$ cat config.mk
export PLATFORM = ihp-sg13g2
export DESIGN_NAME = vga_timing_out_flat
export DESIGN_NICKNAME = d
export VERILOG_FILES = /design/src/rtl/vga_timing_out_if.sv /design/src/rtl/vga_timing_out.sv /design/src/flat_wrapper.sv
export SDC_FILE = /design/constraint.sdc
export NUM_CORES = 1
export LEC_CHECK = 0
export ABC_AREA = 1
export ABC_CLOCK_PERIOD_IN_PS = 3600
export CAP_MARGIN = 30
export CORE_UTILIZATION = 54
export DETAILED_ROUTE_END_ITERATION = 10
export DONT_BUFFER_PORTS = 1
export HOLD_SLACK_MARGIN = 0.06
export PLACE_DENSITY = 0.83
export SYNTH_ARGS = -nofsm -noshare
export SYNTH_HDL_FRONTEND = slang
export SYNTH_SLANG_ARGS = --single-unit
export TNS_END_PERCENT = 20
$ cat constraint.sdc
create_clock -name clk -period 3.6 [get_ports clk]
set_input_delay 0.18 -clock clk [delete_from_list [all_inputs] [get_ports clk]]
set_output_delay 0.18 -clock clk [all_outputs]
set_load 0.005 [all_outputs]
$ cat src/rtl/vga_timing_out_if.sv
// Pixel-side bundle between the VGA timing block and the object mux / DAC.
// master = timing block, slave = object mux and DAC side.
interface vga_timing_out_if;
    logic [7:0]  redIn;
    logic [7:0]  greenIn;
    logic [7:0]  blueIn;
    logic [10:0] pixelX;
    logic [10:0] pixelY;
    logic        startOfFrame;
    logic [7:0]  redOut;
    logic [7:0]  greenOut;
    logic [7:0]  blueOut;
    logic        hSyncN;
    logic        vSyncN;
    logic        blankN;

    modport master (
        input  redIn, greenIn, blueIn,
        output pixelX, pixelY, startOfFrame,
        output redOut, greenOut, blueOut,
        output hSyncN, vSyncN, blankN
    );

    modport slave (
        output redIn, greenIn, blueIn,
        input  pixelX, pixelY, startOfFrame,
        input  redOut, greenOut, blueOut,
        input  hSyncN, vSyncN, blankN
    );
endinterface

$ cat src/rtl/vga_timing_out.sv
// VGA raster counters plus a 2-stage aligned output path: sync, blank and colour
// at the outputs all describe the counter position from two clocks earlier.
module vga_timing_out #(
    parameter int H_ACTIVE = 640,
    parameter int H_FP     = 16,
    parameter int H_SYNC   = 96,
    parameter int H_BP     = 48,
    parameter int V_ACTIVE = 480,
    parameter int V_FP     = 10,
    parameter int V_SYNC   = 2,
    parameter int V_BP     = 33
) (
    input  logic            clk,
    input  logic            reset,
    vga_timing_out_if.master bus
);
    localparam int HT = H_ACTIVE + H_FP + H_SYNC + H_BP;
    localparam int VT = V_ACTIVE + V_FP + V_SYNC + V_BP;

    localparam logic [10:0] H_LAST = 11'(HT - 1);
    localparam logic [10:0] V_LAST = 11'(VT - 1);
    localparam logic [10:0] H_VIS  = 11'(H_ACTIVE);
    localparam logic [10:0] V_VIS  = 11'(V_ACTIVE);
    localparam logic [10:0] HS_BEG = 11'(H_ACTIVE + H_FP);
    localparam logic [10:0] HS_END = 11'(H_ACTIVE + H_FP + H_SYNC);
    localparam logic [10:0] VS_BEG = 11'(V_ACTIVE + V_FP);
    localparam logic [10:0] VS_END = 11'(V_ACTIVE + V_FP + V_SYNC);

    logic [10:0] h_count_q, h_count_d;
    logic [10:0] v_count_q, v_count_d;

    logic visible_s0, hsync_s0, vsync_s0;
    logic visible_s1_q, hsync_s1_q, vsync_s1_q;
    logic blank_n_q, hsync_n_q, vsync_n_q;

    logic [2:0][7:0] rgb_in;
    logic [2:0][7:0] rgb_d;
    logic [2:0][7:0] rgb_q;

    always_comb begin
        h_count_d = h_count_q + 11'd1;
        v_count_d = v_count_q;
        if (h_count_q == H_LAST) begin
            h_count_d = 11'd0;
            v_count_d = (v_count_q == V_LAST) ? 11'd0 : v_count_q + 11'd1;
        end
    end

    always_comb begin
        visible_s0 = (h_count_q < H_VIS) && (v_count_q < V_VIS);
        hsync_s0   = (h_count_q >= HS_BEG) && (h_count_q < HS_END);
        vsync_s0   = (v_count_q >= VS_BEG) && (v_count_q < VS_END);
    end

    // Stage 1 lines up with the colour returned by the object mux; stage 2 is the output register.
    always_ff @(posedge clk or posedge reset) begin
        if (reset) begin
            h_count_q    <= 11'd0;
            v_count_q    <= 11'd0;
            visible_s1_q <= 1'b0;
            hsync_s1_q   <= 1'b0;
            vsync_s1_q   <= 1'b0;
            blank_n_q    <= 1'b0;
            hsync_n_q    <= 1'b1;
            vsync_n_q    <= 1'b1;
        end else begin
            h_count_q    <= h_count_d;
            v_count_q    <= v_count_d;
            visible_s1_q <= visible_s0;
            hsync_s1_q   <= hsync_s0;
            vsync_s1_q   <= vsync_s0;
            blank_n_q    <= visible_s1_q;
            hsync_n_q    <= ~hsync_s1_q;
            vsync_n_q    <= ~vsync_s1_q;
        end
    end

    assign rgb_in = {bus.redIn, bus.greenIn, bus.blueIn};

    genvar gi;
    generate
        for (gi = 0; gi < 3; gi++) begin : g_chan
            assign rgb_d[gi] = visible_s1_q ? rgb_in[gi] : 8'd0;
        end
    endgenerate

    always_ff @(posedge clk or posedge reset) begin
        if (reset) begin
            rgb_q <= '0;
        end else begin
            rgb_q <= rgb_d;
        end
    end

    assign bus.pixelX       = h_count_q;
    assign bus.pixelY       = v_count_q;
    assign bus.startOfFrame = (h_count_q == 11'd0) && (v_count_q == 11'd0);
    assign bus.redOut       = rgb_q[2];
    assign bus.greenOut     = rgb_q[1];
    assign bus.blueOut      = rgb_q[0];
    assign bus.hSyncN       = hsync_n_q;
    assign bus.vSyncN       = vsync_n_q;
    assign bus.blankN       = blank_n_q;
endmodule

$ cat src/flat_wrapper.sv
// flat-port wrapper written by rule: the top's interface ports become plain ports
module vga_timing_out_flat 
#(
    parameter int H_ACTIVE = 640,
    parameter int H_FP     = 16,
    parameter int H_SYNC   = 96,
    parameter int H_BP     = 48,
    parameter int V_ACTIVE = 480,
    parameter int V_FP     = 10,
    parameter int V_SYNC   = 2,
    parameter int V_BP     = 33
)
  (clk, reset, bus_redIn, bus_greenIn, bus_blueIn, bus_pixelX, bus_pixelY, bus_startOfFrame, bus_redOut, bus_greenOut, bus_blueOut, bus_hSyncN, bus_vSyncN, bus_blankN);
  vga_timing_out_if bus_i ();
  input  logic clk;
  input  logic reset;
  input wire logic [$bits(bus_i.redIn)-1:0] bus_redIn;
  input wire logic [$bits(bus_i.greenIn)-1:0] bus_greenIn;
  input wire logic [$bits(bus_i.blueIn)-1:0] bus_blueIn;
  output wire logic [$bits(bus_i.pixelX)-1:0] bus_pixelX;
  output wire logic [$bits(bus_i.pixelY)-1:0] bus_pixelY;
  output wire logic [$bits(bus_i.startOfFrame)-1:0] bus_startOfFrame;
  output wire logic [$bits(bus_i.redOut)-1:0] bus_redOut;
  output wire logic [$bits(bus_i.greenOut)-1:0] bus_greenOut;
  output wire logic [$bits(bus_i.blueOut)-1:0] bus_blueOut;
  output wire logic [$bits(bus_i.hSyncN)-1:0] bus_hSyncN;
  output wire logic [$bits(bus_i.vSyncN)-1:0] bus_vSyncN;
  output wire logic [$bits(bus_i.blankN)-1:0] bus_blankN;
  assign bus_i.redIn = bus_redIn;
  assign bus_i.greenIn = bus_greenIn;
  assign bus_i.blueIn = bus_blueIn;
  assign bus_pixelX = bus_i.pixelX;
  assign bus_pixelY = bus_i.pixelY;
  assign bus_startOfFrame = bus_i.startOfFrame;
  assign bus_redOut = bus_i.redOut;
  assign bus_greenOut = bus_i.greenOut;
  assign bus_blueOut = bus_i.blueOut;
  assign bus_hSyncN = bus_i.hSyncN;
  assign bus_vSyncN = bus_i.vSyncN;
  assign bus_blankN = bus_i.blankN;
  vga_timing_out #(.H_ACTIVE(H_ACTIVE), .H_FP(H_FP), .H_SYNC(H_SYNC), .H_BP(H_BP), .V_ACTIVE(V_ACTIVE), .V_FP(V_FP), .V_SYNC(V_SYNC), .V_BP(V_BP)) u_core (.clk(clk), .reset(reset), .bus(bus_i));
endmodule
* Word-level counts from Yosys, hierarchy flattened
Index checks and enable logic that the tools add are counted.
Storage, ports and cells: bits in registers 52, output and inout bits 50, word-level logic and storage cells 34
Operators by class: add/sub/neg operators 2, order comparisons 6, equality and inequality tests 2, mux-type cells 5, bitwise operators 2, reductions and logical operators 6
Operators by type and width (number):
- 2-to-1 mux 8 bit | 3
- adder 11 x 1 -> 11 bit (second input constant) | 2
- == test 11 x 10 -> 1 bit (second input constant) | 2
- zero test 11 bit | 2
- < comparator 11 x 10 -> 1 bit (second input constant) | 2
- < comparator 11 x 9 -> 1 bit (second input constant) | 2
- 2-to-1 mux 11 bit | 2
- >= comparator 11 x 10 -> 1 bit (second input constant) | 1
- >= comparator 11 x 9 -> 1 bit (second input constant) | 1
- logical AND 1 bit | 4
- NOT 1 bit | 2

* Logic depth before layout (Yosys ltp)
Gate-level depths: netlist (run 1).
depth after elaboration 2, depth in mapped cells 7, mapped depth without buffers 7

* Worst setup path before layout (run 1)
OpenSTA, ideal clock, no wires.
kind register -> register, start point register u_core.h_count_q[0] (netlist: u_core.bus.pixelX[0]), end point register u_core.v_count_q[10] (netlist: u_core.bus.pixelY[10]), setup time 0.120 ns, arrival time 0.795 ns, required time 3.480 ns, setup slack 2.686 ns, cell stages (with the launch flop) 8, buffers on the path 1, period minus slack after synthesis 0.914 ns, path through dfrbpq_1 -> nand2_2 -> nor2b_2 -> nand3_1 -> nor2_2 -> buf_8 -> nand4_1 -> nand2_1
On the way: word-level cells in the longest chain between the ends 1
RTL lines:
- start: declaration | line vga_timing_out.sv:29 | logic [10:0] h_count_q, h_count_d;
- start signal: assignment | line vga_timing_out.sv:67 | h_count_q <= h_count_d;
- == test 11 x 10 -> 1 bit | line vga_timing_out.sv:43 | if (h_count_q == H_LAST) begin
- end signal: assignment | line vga_timing_out.sv:68 | v_count_q <= v_count_d;
- end: declaration | line vga_timing_out.sv:30 | logic [10:0] v_count_q, v_count_d;
Every way passes these cells. A chain may end at the register's enable or synchronous reset.

* Final worst setup path (run 1)
start point register u_core.h_count_q[2] (netlist: u_core.bus.pixelX[2]), end point register u_core.v_count_q[6] (netlist: u_core.bus.pixelY[6])
The elaborated chain is that of the path after synthesis.

==> results of run 1 <==
## per-stage QoR
stage / setup WS [ns] / instance area [um^2]
after floorplan: 2.30 / 3950
final: 2.41 / 4530
after CTS: 2.39 / 4530
after global placement: 2.46 / 3980
after global routing: 2.27 / 4530
after detailed placement: 2.42 / 3980
## cells in the mapped netlist, drive strengths merged, types with 2 or more instances
cell type,instances
dfrbpq,52
nand2,50
inv,41
nor2,25
a21oi,12
nand3,7
nor2b,7
nor3,6
xnor2,6
nand2b,5
buf,4
nand4,4
o21ai,2
xor2,2
## power by group through the flow
stage               Combinational (mW)  Sequential (mW)  Clock (mW)
floorplan                       0.0105            0.788           0
global placement                0.0140            0.789           0
detailed placement              0.0146            0.789           0
CTS                             0.0311            0.779       0.222
global route                    0.0342            0.778       0.241
finish                          0.0314            0.779       0.215
## state kept, by name, summed over array words and instances (netlist names)
register             count
u_core.visible_s1_q      1
u_core.bus.greenOut      8
u_core.bus.redOut        8
u_core.vsync_s1_q        1
u_core.bus.hSyncN        1
u_core.bus.blankN        1
u_core.bus.vSyncN        1
u_core.hsync_s1_q        1
u_core.bus.pixelY       11
u_core.bus.pixelX       11
u_core.bus.blueOut       8
## cell type report
class                           count  area (um^2)  share of cell area
Clock buffer                        9          131              0.0288
Clock inverter                      4         21.8             0.00481
Inverter                           41          223              0.0493
Multi-Input combinational cell    129         1130               0.250
Sequential cell                    52         2550               0.563
Timing Repair Buffer               35          472               0.104
## how the worst max path moves through the flow
stage | start | endpoint | slack, ns
floorplan | reset | u_core.bus.blankN$_DFF_PP0_ | 2.30
global placement | u_core.bus.pixelX[2]$_DFF_PP0_ | u_core.bus.pixelY[6]$_DFFE_PP0P_ | 2.46
detailed placement | u_core.bus.pixelX[2]$_DFF_PP0_ | u_core.bus.pixelY[6]$_DFFE_PP0P_ | 2.42
CTS | u_core.bus.pixelY[7]$_DFFE_PP0P_ | bus_startOfFrame | 2.39
global route | u_core.bus.pixelX[9]$_DFF_PP0_ | u_core.bus.pixelY[6]$_DFFE_PP0P_ | 2.27
finish | u_core.bus.pixelX[2]$_DFF_PP0_ | u_core.bus.pixelY[6]$_DFFE_PP0P_ | 2.41
## critical path, cell delays in order (launching register included)
cell             delay [ns]
sg13g2_dfrbpq_1        0.26
sg13g2_nor2b_2         0.15
sg13g2_nand3_1         0.14
sg13g2_nor2_2          0.14
sg13g2_buf_1           0.18
sg13g2_nand2_1         0.10
sg13g2_xnor2_1         0.10
## per-layer routing
| layer | up-vias | wire (um) | GRT usage |
|---|---|---|---|
| Metal1 | 820 | - | - |
| Metal4 | 0 | 118 | 0 |
| Metal5 | - | 0 | 0 |
| Metal2 | 631 | 3760 | 0.180 |
| Metal3 | 39 | 3180 | 0.104 |
## cell families (layout without fill, tap and decap cells)
| family | count (synthesis) | count (layout) |
|---|---|---|
| AO/OA/AOI/OAI | 15 | 15 |
| XOR/XNOR | 8 | 8 |
| AND/OR/NAND/NOR | 106 | 106 |
| flip-flops | 52 | 52 |
| buffers and inverters | 45 | 89 |
==> parameters.txt, run 1 <==
Parameter                              Value

Power
  Power per standard cell area ... approximately 230 nW/um^2
  Reported leakage power ... between 150 and 200 nW
  Fraction of power consumed by sequential logic ... 0.760
  Peak ir drop on the vdd network ... approximately 1.1 mV
  Power Total ... between 1 and 1.5 mW
  Relative contribution of the clock network to total power ... 0.210
  Combinational Power Share ... 0.031
  Internal Power ... just under 0.9 mW
  NetSw ... between 0.1 and 0.15 mW
  Proportion of total power due to net switching ... 0.134

Routing
  Initial DRC count ... ~100
  Remaining DRCs ... 0
  Drt total wl ... between 7 and 8 mm
  Antenna-violating nets left ... 0
  Average wire per cell in the routed design ... roughly 26 um
  Total via count after detailed routing ... 1,490
  Count of TritonRoute iterations in the first routing pass ... 4
  Detail-routed via count per cell ... 5.52

STA
  Actual transition at the worst max-transition pin ... 0.235 ns
  Total count of max-transition violations in the final report ... 0
  Final Hold Viols ... 0
  Period Utilization, post-route ... 0.330
  Worst Skew ... between 0.004 and 0.005 ns
  Setup violation total in the final timing report ... 0
  Peak Freq ... 841 MHz
  Worst hold slack after final layout ... around 0.10 ns
  Post-layout minimum cycle time ... roughly 1.2 ns
  RSZ-0062 raised after global routing ... no
  Normalized max-slew margin ... 0.906
  Number of max-fanout violations in the final report ... 0
  Setup TNS ... 0 ns

Clocking
  Post-CTS sizing ... 0
  Register clock-pin slew on the reported worst setup and hold paths ... approximately 0.050 ns
  H-tree depth reported by CTS ... 3
  Number of buffers inserted by post-CTS setup repair ... 0
  CTS root buf ... sg13g2_buf_4
  TritonCTS clock tree ... built
  Hold-fix buffers at CTS ... 24
  Maximum clock path buffer count ... 2
  CTS sink cnt ... 52
  Total clock buffers created by CTS ... 9
  Clock latency reported for the late side of the worst-skew pair ... approximately 0.23 ns

Layout
  Most frequent cells in the layout ... sg13g2_dfrbpq_1, sg13g2_nand2_1, sg13g2_inv_1, sg13g2_dlygate4sd3_1, sg13g2_nor2_1
  Ant diodes ... 0
  Utilization of the core after routing ... 0.641
  Number of nets at the end of the flow ... roughly 300
  Synth-to-layout area growth ... 14.7%
  Number of standard cells in the layout, taps in and fillers out ... 270
  Ratio of cells with drive above 1 in the final layout ... 0.0667
  Count of filler cells inserted in the layout ... around 320
  Most common cell after layout, fill and taps aside ... sg13g2_dfrbpq_1

Synthesis
  Top FF cell, synth ... sg13g2_dfrbpq_1
  Post-synthesis average cell area ... approximately 17 um^2
  Fraction of synthesized area in multiplexers ... 0
  Leading cell types by total area after synthesis ... sg13g2_dfrbpq_1, sg13g2_nand2_1, sg13g2_inv_1, sg13g2_nor2_1, sg13g2_a21oi_1
  Count of mapped cells out of synthesis ... roughly 230
  Area share of xor/xnor cells in the synthesized design ... 0.0294
  Post-Synthesis Net Count ... between 200 and 300
  Share of the synthesized area in compound gates (AO/OA/AOI/OAI) ... 0.0358
  Number of storage elements in the synthesis netlist ... between 50 and 60
  Yosys warnings ... 1
  Library cell with the largest summed area after synthesis ... sg13g2_dfrbpq_1
  Area share of the leading cell type in the synthesized netlist ... 0.645
  Portion of the post-synthesis area used by sequential elements ... 0.645
  Yosys cell types ... 23
  Largest family of logic cells by synthesized area ... simple AND/OR/NAND/NOR gates
  Area share of and/or/nand/nor cells after synthesis ... 0.222
  Netlist area before placement ... between 3000 and 4000 um^2

Worst setup path
  Type of the setup path with the least slack ... flop to flop
  Req. time, crit path ... about 3.7 ns
  Capture instance of the worst register-to-register path ... u_core.bus.pixelY[6]$_DFFE_PP0P_
  Crit start category ... flop
  Cell depth of the worst flop-to-flop path ... 6
  Register-to-Register Setup Slack ... 2.41 ns
  Worst flop-to-flop path startpoint ... u_core.bus.pixelX[2]$_DFF_PP0_
  Critical path data arrival time ... 1.31 ns
  CP max FO ... 8
  Sort of element at the end of the critical path ... flop

Placement
  Port Buf Inserts ... 0
  Final weighted congestion in routability-driven placement ... slightly below 0.5
  Placed instance count ... between 200 and 250
  Final HPWL DP ... just over 5 mm

Global routing
  Pin count of the biggest net entering global routing ... 9
  Remaining global-route overflow ... 0
  Via count of the first global-routing pass ... roughly 1,500
  Global-route wire length before repair ... about 11 mm
  Total global routing track utilization ... 0.0689
  Number of antenna violations at the first check in global routing ... 0

Status
  Run status ... completed

Run
  Max_cap viols ... 0

Die
  Core Area ... 7070 um^2
  Area of the die ... 14,500 um^2
  Initial core utilization ... 0.559
  Horizontal extent of the die ... 121 um
  Die boundary height ... roughly 120 um
  Number of rows created at floorplan ... 22
  Well Taps ... 0
  Total I/O pin count ... 76

Worst hold path
  Classification of the worst-slack hold path ... primary input to asynchronous set/reset pin
No activity file was read; power rests on OpenSTA's default activity.
==> run 2, diff against run 1 <==
--- a/config.mk
+++ b/config.mk
@@ -5,14 +5,14 @@
 export SDC_FILE = /design/constraint.sdc
 export NUM_CORES = 1
 export LEC_CHECK = 0
-export ABC_AREA = 1
-export ABC_CLOCK_PERIOD_IN_PS = 3600
+export ABC_AREA = 0
+export ABC_CLOCK_PERIOD_IN_PS = 1100
 export CAP_MARGIN = 30
 export CORE_UTILIZATION = 54
 export DETAILED_ROUTE_END_ITERATION = 10
 export DONT_BUFFER_PORTS = 1
 export HOLD_SLACK_MARGIN = 0.06
-export PLACE_DENSITY = 0.83
+export PLACE_DENSITY = 0.84
 export SYNTH_ARGS = -nofsm -noshare
 export SYNTH_HDL_FRONTEND = slang
 export SYNTH_SLANG_ARGS = --single-unit
==> constraint.sdc (replaced) <==
create_clock -name clk -period 1.1 [get_ports clk]
set_input_delay 0.055 -clock clk [delete_from_list [all_inputs] [get_ports clk]]
set_output_delay 0.055 -clock clk [all_outputs]
set_load 0.005 [all_outputs]
==> run 2 against run 1 <==
Net effect: clock-buffer cell count is the same; sequential power grew to 3.3 times the previous value; largest cell class unchanged; the flow now finishes with violations (negative setup slack); clock skew is 0.0019 ns lower; synthesized cell count down 25%; maximum frequency grew 5.9%; die area down 3.5%; cell count is 10% lower; combinational power rose to 3.4 times the previous value.
==> parameters.txt, run 2 <==
Parameter                              Value

Routing
  Initial DRC count ... 62 (was 104)
  Count of TritonRoute iterations in the first routing pass ... 4 (unchanged)
  Detail-routed via count per cell ... 6.09 (was 5.52)
  Total via count after detailed routing ... 1,481 (was 1,490)
  Average wire per cell in the routed design ... 29.8 um (was 26.1 um)
  Drt total wl ... 7.25 mm (was 7.05 mm)
  Detailed-routed wire length on Metal4 ... 87 um (was 118 um)
  Antenna-violating nets left ... 0 (unchanged)
  Remaining DRCs ... 0 (unchanged)
  Routed Metal2 length ... 3.79 mm (was 3.76 mm)
  Routed length on Metal3 ... 3.38 mm (was 3.18 mm)

Synthesis
  Yosys warnings ... 1 (unchanged)
  Area share of the leading cell type in the synthesized netlist ... 0.678 (was 0.645)
  Count of mapped cells out of synthesis ... 170 (was 226)
  Post-synthesis average cell area ... 22.1 um^2 (was 17.5 um^2)
  Netlist area before placement ... 3760 um^2 (was 3950 um^2)
  Top FF cell, synth ... sg13g2_dfrbpq_1 (unchanged)
  Post-Synthesis Net Count ... 196 (was 252)
  Portion of the post-synthesis area used by sequential elements ... 0.678 (was 0.645)
  Library cell with the largest summed area after synthesis ... sg13g2_dfrbpq_1 (unchanged)
  Most frequently used cell type in the post-synthesis netlist ... sg13g2_dfrbpq_1 (unchanged)
  Number of storage elements in the synthesis netlist ... 52 (unchanged)
  Leading cell types by total area after synthesis ... sg13g2_dfrbpq_1, sg13g2_and2_1, sg13g2_xnor2_1, sg13g2_xor2_1, sg13g2_nand2_1 (was sg13g2_dfrbpq_1, sg13g2_nand2_1, sg13g2_inv_1, sg13g2_nor2_1, sg13g2_a21oi_1)
  Commonest cells in the netlist ... sg13g2_dfrbpq_1, sg13g2_and2_1, sg13g2_xnor2_1 (was sg13g2_dfrbpq_1, sg13g2_nand2_1, sg13g2_inv_1)
  Yosys cell types ... 28 (was 23)

Global routing
  Via count of the first global-routing pass ... 1,458 (was 1,500)
  Number of antenna violations at the first check in global routing ... 0 (unchanged)
  Total global routing track utilization ... 0.0710 (was 0.0689)
  Pin count of the biggest net entering global routing ... 9 (unchanged)
  Global-route wire length before repair ... 10.9 mm (was 10.6 mm)
  Remaining global-route overflow ... 0 (unchanged)

STA
  Worst Skew ... 0.00291 ns (was 0.00483 ns)
  Final Hold Viols ... 0 (unchanged)
  Setup TNS ... -0.0266 ns (was 0 ns)
  Normalized max-slew margin ... 0.895 (was 0.906)
  Total count of max-transition violations in the final report ... 0 (unchanged)
  Worst hold slack after final layout ... 0.198 ns (was 0.103 ns)
  Setup WS post-layout ... -0.0229 ns (was 2.41 ns)
  Actual transition at the worst max-transition pin ... 0.264 ns (was 0.235 ns)
  Peak Freq ... 891 MHz (was 841 MHz)
  Period Utilization, post-route ... 1.02 (was 0.330)
  Setup violation total in the final timing report ... 2 (was 0)
  RSZ-0062 raised after global routing ... yes (was no)
  Post-layout minimum cycle time ... 1.12 ns (was 1.19 ns)
  Number of max-fanout violations in the final report ... 0 (unchanged)

Power
  Reported leakage power ... 159 nW (was 191 nW)
  NetSw ... 0.433 mW (was 0.137 mW)
  Proportion of total power due to net switching ... 0.129 (was 0.134)
  Peak ir drop on the vdd network ... 6.06 mV (was 1.08 mV)
  Combinational Power Share ... 0.032 (was 0.031)
  Power per standard cell area ... 723 nW/um^2 (was 226 nW/um^2)
  Internal Power ... 2.92 mW (was 0.888 mW)
  Relative contribution of the clock network to total power ... 0.206 (was 0.210)
  Fraction of power consumed by sequential logic ... 0.762 (was 0.760)

Clocking
  H-tree depth reported by CTS ... 3 (unchanged)
  Clock latency reported for the late side of the worst-skew pair ... 0.22 ns (was 0.23 ns)
  Maximum clock path buffer count ... 2 (unchanged)
  TritonCTS clock tree ... built (unchanged)
  Total clock buffers created by CTS ... 9 (unchanged)
  CTS sink cnt ... 52 (unchanged)
  CTS root buf ... sg13g2_buf_4 (unchanged)
  Register clock-pin slew on the reported worst setup and hold paths ... 0.05 ns (about the same)

Worst setup path
  Type of the setup path with the least slack ... flop to flop (unchanged)
  Worst flop-to-flop path startpoint ... u_core.bus.pixelX[0]$_DFF_PP0_ (was u_core.bus.pixelX[2]$_DFF_PP0_)
  Worst Path Buf+Inv ... 1 (unchanged)
  Critical path data arrival time ... 1.23 ns (was 1.31 ns)
  Sort of element at the end of the critical path ... flop (unchanged)
  Largest stage delay, worst path ... 0.31 ns (was 0.26 ns)
  Critical Path, Cell by Cell ... nand4_1 > or4_1 > buf_1 > a21o_1 > a21o_1 (was nor2b_2 > nand3_1 > nor2_2 > buf_1 > nand2_1 > xnor2_1)
  Req. time, crit path ... 1.21 ns (was 3.72 ns)
  Critical-path cell with the highest stage delay ... sg13g2_or4_1 (was sg13g2_dfrbpq_1)
  Crit start category ... flop (unchanged)
  CP startpoint ... u_core.bus.pixelX[0]$_DFF_PP0_ (was u_core.bus.pixelX[2]$_DFF_PP0_)
  Largest delay share family, worst path ... simple AND/OR/NAND/NOR gates (unchanged)
  CP max FO ... 5 (was 8)
  Cell repeated most along the worst path ... sg13g2_a21o_1

Worst hold path
  Startpoint of the worst hold path ... u_core.hsync_s1_q$_DFF_PP0_
  Classification of the worst-slack hold path ... flop to flop (was primary input to asynchronous set/reset pin)

Die
  Total I/O pin count ... 76 (unchanged)
  Die boundary height ... 118 um (was 121 um)
  Well Taps ... 0 (unchanged)
  Horizontal extent of the die ... 118 um (was 121 um)
  Core Area ... 6590 um^2 (was 7070 um^2)
  Initial core utilization ... 0.570 (was 0.559)
  Number of rows created at floorplan ... 21 (was 22)
  Area of the die ... 14,000 um^2 (was 14,500 um^2)

Run
  Max_cap viols ... 0 (unchanged)

Layout
  Most frequent cells in the layout ... sg13g2_dfrbpq_1, sg13g2_buf_1, sg13g2_and2_1, sg13g2_dlygate4sd3_1, sg13g2_buf_4 (was sg13g2_dfrbpq_1, sg13g2_nand2_1, sg13g2_inv_1, sg13g2_dlygate4sd3_1, sg13g2_nor2_1)
  Most common cell after layout, fill and taps aside ... sg13g2_dfrbpq_1 (unchanged)
  Ant diodes ... 0 (unchanged)
  Number of nets at the end of the flow ... 267 (was 294)
  Ratio of cells with drive above 1 in the final layout ... 0.119 (was 0.0667)
  Synth-to-layout area growth ... 23.4% (was 14.7%)

Placement
  Final HPWL DP ... 5.24 mm (was 5.13 mm)
  Port Buf Inserts ... 0 (unchanged)
  Final weighted congestion in routability-driven placement ... 0.516 (was 0.485)

Status
  Run status ... finished with violations (was completed)
  Failing checks ... negative setup slack
## run 2: what timing repair did
| action | 4_1_cts | 5_1_grt |
|---|---|---|
| hold buffers | 25 | 0 |
| setup buffers | 0 | 6 |
| pin swaps | 1 | 7 |
| gates resized for setup | 2 | 9 |
| endpoints found under the hold margin | 28 | 0 |
| endpoints found under the setup margin | 4 | 10 |
## run 2: worst paths after layout
check / end / slack (ns) / cells past startpoint
worst max-delay path: u_core.bus.pixelY[2]$_DFFE_PP0P_ / -0.02 / 5
worst min-delay path: u_core.bus.hSyncN$_DFF_PP1_ / 0.20 / 0
worst max register to register: u_core.bus.pixelY[2]$_DFFE_PP0P_ / -0.02 / 5
worst min register to register: u_core.bus.hSyncN$_DFF_PP1_ / 0.20 / 0
max in group asynchronous: u_core.bus.pixelX[4]$_DFF_PP0_ / 0.23 / 4
min in group asynchronous: u_core.bus.blankN$_DFF_PP0_ / 0.43 / 2
## run 2: cell families after synthesis
kind of cell              count (synthesis)  share of synthesized area
AOI/OAI and AO/OA                         9                     0.0241
buffers and inverters                    11                     0.0203
xor gates and xnor gates                 17                     0.0657
DFF                                      52                      0.678
and+or+nand+nor                          81                      0.212
## run 2: final cells by class
cell class / count / area (um^2)
Clock buffer: 9 / 131
Multi-Input combinational cell: 107 / 1160
Clock inverter: 4 / 21.8
Fill cell: 264 / 1960
Timing Repair Buffer: 64 / 731
Inverter: 7 / 39.9
Sequential cell: 52 / 2550
## run 2: power groups by stage
stage	clock network, mW	logic [mW]	registers, mW
floorplan	0	0.0349	2.57
global placement	0	0.0474	2.58
detailed placement	0	0.0504	2.58
CTS	0.705	0.106	2.55
global route	0.798	0.115	2.55
finish	0.692	0.107	2.55
## run 2: metal layers
layer / track usage / up-vias / part of all wire
Metal1: - / 760 / -
Metal2: 0.175 / 700 / 0.52
Metal3: 0.116 / 21 / 0.47
Metal4: 0 / 0 / 0.012
Metal5: 0 / - / 0
## run 2: stage by stage
stage / instance area (um^2) / util / worst slack (ns) / cells / power, mW
floorplan: 3760 / - / 0.0229 / 170 / 2.61
global placement: 3970 / 0.603 / 0.0419 / 199 / 2.63
detailed placement: 3970 / 0.603 / 0.0107 / 199 / 2.63
CTS: 4550 / 0.690 / -0.0142 / 237 / 3.36
global route: 4640 / 0.703 / -0.0928 / 243 / 3.46
finish: 4640 / 0.703 / -0.0229 / 243 / 3.35
==> run 3, diff against run 2 <==
==> constraint.sdc (replaced) <==
create_clock -name clk -period 1.1 [get_ports clk]
set_input_delay 0.275 -clock clk [delete_from_list [all_inputs] [get_ports clk]]
set_output_delay 0.275 -clock clk [all_outputs]
set_load 0.005 [all_outputs]
==> run 3 against run 2 <==
Net effect: the run still ends with negative setup slack unresolved; critical path type is now flop to primary output; combinational power fell by 54%; first-iteration DRC count rose by 39%; global-route usage fell by 0.31 points; critical path depth fell by 2; final area fell by 6.1%; clock skew rose by 0.0025 ns; clock-buffer cell count did not move; sequential share of layout area rose by 3.7 points.
==> parameters.txt, run 3 (synthesis results as in run 2) <==
Parameter                              Value

Status
  Run status ... finished with violations (unchanged)
  Failing checks ... negative setup slack (unchanged)

STA
  Normalized max-slew margin ... 0.912 (was 0.895)
  Post-layout minimum cycle time ... 1.21 ns (was 1.12 ns)
  Actual transition at the worst max-transition pin ... 0.221 ns (was 0.264 ns)
  RSZ-0062 raised after global routing ... yes (unchanged)
  Final Hold Viols ... 0 (unchanged)
  Setup WS post-layout ... -0.111 ns (was -0.0229 ns)
  Total count of max-transition violations in the final report ... 0 (unchanged)
  Setup violation total in the final timing report ... 5 (was 2)
  Period Utilization, post-route ... 1.10 (was 1.02)
  Number of max-fanout violations in the final report ... 0 (unchanged)
  Peak Freq ... 826 MHz (was 891 MHz)
  Worst Skew ... 0.00540 ns (was 0.00291 ns)

Global routing
  Via count of the first global-routing pass ... 1,400 (was 1,458)
  Number of antenna violations at the first check in global routing ... 0 (unchanged)
  Remaining global-route overflow ... 0 (unchanged)
  Pin count of the biggest net entering global routing ... 9 (unchanged)
  Metal3 track demand over resource ... 0.108 (was 0.116)
  Global-route wire length before repair ... 10.3 mm (was 10.9 mm)
  Grt peak-use layer ... Metal2 (unchanged)
  Total global routing track utilization ... 0.0679 (was 0.0710)
  Metal2 usage ... 0.171 (was 0.175)
  GRT Metal4 Usage ... 0 (unchanged)

Layout
  Total area of multi-input combinational cells ... 1180 um^2 (was 1160 um^2)
  Count of filler cells inserted in the layout ... 291 (was 264)
  Utilization of the core after routing ... 0.660 (was 0.703)
  Synth-to-layout area growth ... 15.8% (was 23.4%)
  Most common cell after layout, fill and taps aside ... sg13g2_dfrbpq_1 (unchanged)
  Register area ... 2550 um^2 (about the same)
  Most frequent cells in the layout ... sg13g2_dfrbpq_1, sg13g2_buf_1, sg13g2_and2_1, sg13g2_xnor2_1 (was sg13g2_dfrbpq_1, sg13g2_buf_1, sg13g2_and2_1, sg13g2_dlygate4sd3_1, sg13g2_buf_4)
  Ant diodes ... 0 (unchanged)
  Ratio of cells with drive above 1 in the final layout ... 0.155 (was 0.119)
  Post-layout instance area ... 4350 um^2 (was 4640 um^2)
  Number of nets at the end of the flow ... 256 (was 267)

Worst hold path
  Hold EP ... u_core.bus.blueOut[6]$_DFF_PP0_ (was u_core.bus.hSyncN$_DFF_PP1_)
  Cell depth of the worst min-delay path ... 1 (was 0)
  Startpoint of the worst hold path ... bus_blueIn[6] (was u_core.hsync_s1_q$_DFF_PP0_)
  Classification of the worst-slack hold path ... primary input to flop (was flop to flop)

Worst setup path
  Critical Path, Cell by Cell ... or3_2 > or4_2 > nor3_2 (was nand4_1 > or4_1 > buf_1 > a21o_1 > a21o_1)
  Worst flop-to-flop path startpoint ... u_core.bus.pixelX[6]$_DFF_PP0_ (was u_core.bus.pixelX[0]$_DFF_PP0_)
  Largest stage delay, worst path ... 0.22 ns (was 0.31 ns)
  Register-to-Register Setup Slack ... -0.08 ns (was -0.02 ns)
  Type of the setup path with the least slack ... flop to primary output (was flop to flop)
  Sort of element at the end of the critical path ... primary output (was flop)
  Critical path data arrival time ... 0.94 ns (was 1.23 ns)
  Capture instance of the worst register-to-register path ... u_core.bus.pixelY[10]$_DFFE_PP0P_ (was u_core.bus.pixelY[2]$_DFFE_PP0P_)
  Critical-path cell with the highest stage delay ... sg13g2_or4_2 (was sg13g2_or4_1)
  Req. time, crit path ... 0.82 ns (was 1.21 ns)
  Cell depth of the worst flop-to-flop path ... 5 (unchanged)
  CP max FO ... 2 (was 5)
  Crit start category ... flop (unchanged)

Routing
  Routed Metal2 length ... 3.59 mm (was 3.79 mm)
  Average wire per cell in the routed design ... 29.1 um (was 29.8 um)
  Count of TritonRoute iterations in the first routing pass ... 4 (unchanged)
  Detail-routed via count per cell ... 5.93 (was 6.09)
  Remaining DRCs ... 0 (unchanged)
  Antenna-violating nets left ... 0 (unchanged)
  Routed length on Metal3 ... 3.09 mm (was 3.38 mm)
  Detailed-routed wire length on Metal4 ... 63 um (was 87 um)
  Initial DRC count ... 86 (was 62)
  Total via count after detailed routing ... 1,376 (was 1,481)
  Drt total wl ... 6.75 mm (was 7.25 mm)

Die
  Core Area ... 6590 um^2 (unchanged)
  Die boundary height ... 118 um (unchanged)
  Area of the die ... 14,000 um^2 (unchanged)
  Number of rows created at floorplan ... 21 (unchanged)
  Well Taps ... 0 (unchanged)
  Horizontal extent of the die ... 118 um (unchanged)
  Total I/O pin count ... 76 (unchanged)
  Initial core utilization ... 0.570 (unchanged)

Power
  NetSw ... 0.418 mW (was 0.433 mW)
  Power Total ... 3.29 mW (was 3.35 mW)
  Reported leakage power ... 167 nW (was 159 nW)
  Peak ir drop on the vdd network ... 3.12 mV (was 6.06 mV)
  Relative contribution of the clock network to total power ... 0.209 (was 0.206)
  Combinational Power Share ... 0.015 (was 0.032)
  Internal Power ... 2.87 mW (was 2.92 mW)
  Power per standard cell area ... 756 nW/um^2 (was 723 nW/um^2)
  Fraction of power consumed by sequential logic ... 0.775 (was 0.762)
  Proportion of total power due to net switching ... 0.127 (was 0.129)

Placement
  Final weighted congestion in routability-driven placement ... 0.512 (was 0.516)
  Placed cell areas ... 4020 um^2 (was 3970 um^2)
  Port Buf Inserts ... 0 (unchanged)
  Post-Place Worst Slack ... -0.0266 ns (was 0.0107 ns)
  Final HPWL DP ... 5.34 mm (was 5.24 mm)

Clocking
  CTS sink cnt ... 52 (unchanged)
  Clock latency reported for the late side of the worst-skew pair ... 0.23 ns (was 0.22 ns)
  Total clock buffers created by CTS ... 9 (unchanged)
  Hold-fix buffers at CTS ... 0 (was 25)
  TritonCTS clock tree ... built (unchanged)
  CTS root buf ... sg13g2_buf_4 (unchanged)
  H-tree depth reported by CTS ... 3 (unchanged)
  Maximum clock path buffer count ... 2 (unchanged)
  Register clock-pin slew on the reported worst setup and hold paths ... 0.05 ns (about the same)

Run
  Max_cap viols ... 0 (unchanged)
[run 3: cell count changes in the layout (fill, tap and decap cells not counted), moves of 2 or more]
| cell | delta |
|---|---|
| sg13g2_dfrbpq_1 | -3 |
| sg13g2_nor3_1 | -2 |
| sg13g2_dfrbpq_2 | +3 |
| sg13g2_dlygate4sd3_1 | -25 |
| sg13g2_buf_2 | +3 |
| sg13g2_nor3_2 | +2 |
| sg13g2_buf_4 | -3 |
| sg13g2_buf_1 | +13 |
[run 3: layout make-up]
| class | count | share of cell area |
|---|---|---|
| Sequential cell | 52 | 0.587 |
| Multi-Input combinational cell | 107 | 0.271 |
| Timing Repair Buffer | 53 | 0.0976 |
| Clock buffer | 9 | 0.0300 |
| Inverter | 7 | 0.00917 |
| Clock inverter | 4 | 0.00500 |
[run 3: power groups by stage]
stage	sequential (mW)	combinational [mW]	clock, mW
finish	2.55	0.0495	0.689
global route	2.55	0.0561	0.790
CTS	2.55	0.0503	0.703
detailed placement	2.58	0.0501	0
global placement	2.58	0.0478	0
floorplan	2.57	0.0349	0
[run 3: through the flow]
stage          cells  TNS (ns)  hold slack [ns]
2_1_floorplan    170         0            0.184
3_3_place_gp     206         0            0.184
3_5_place_dp     206   -0.0563            0.184
4_1_cts          222    -0.330            0.128
5_1_grt          232    -0.717            0.111
6_report         232    -0.301            0.137
[run 3: worst max-delay path, delay by kind of cell (launching register included)]
family,cells,cell delay (ns)
and+or+nand+nor,3,0.52
DFF,1,0.19
[run 3: worst max-delay path by stage]
stage / slack (ns) / depth (start not counted) / endpoint / startpoint
3_5_place_dp: -0.03 / 4 / u_core.bus.pixelY[9]$_DFFE_PP0P_ / u_core.bus.pixelX[2]$_DFF_PP0_
4_1_cts: -0.12 / 3 / bus_startOfFrame / u_core.bus.pixelX[6]$_DFF_PP0_
6_report: -0.11 / 3 / bus_startOfFrame / u_core.bus.pixelX[6]$_DFF_PP0_
3_3_place_gp: 0.03 / 4 / u_core.bus.pixelY[10]$_DFFE_PP0P_ / u_core.bus.pixelX[2]$_DFF_PP0_
5_1_grt: -0.19 / 3 / bus_startOfFrame / u_core.bus.pixelX[1]$_DFF_PP0_
2_1_floorplan: 0.02 / 5 / u_core.bus.pixelY[10]$_DFFE_PP0P_ / u_core.bus.pixelX[5]$_DFF_PP0_
[run 3: timing repair]
| item | 4_1_cts | 5_1_grt |
|---|---|---|
| resized for setup | 5 | 11 |
| pin swaps | 4 | 8 |
| setup buffers | 3 | 10 |
| setup endpoints to repair | 4 | 16 |
[run 3: per-layer routing]
layer	up-vias	part of all wire
Metal5	-	0.00044
Metal4	2	0.0093
Metal3	16	0.46
Metal2	622	0.53
Metal1	736	-
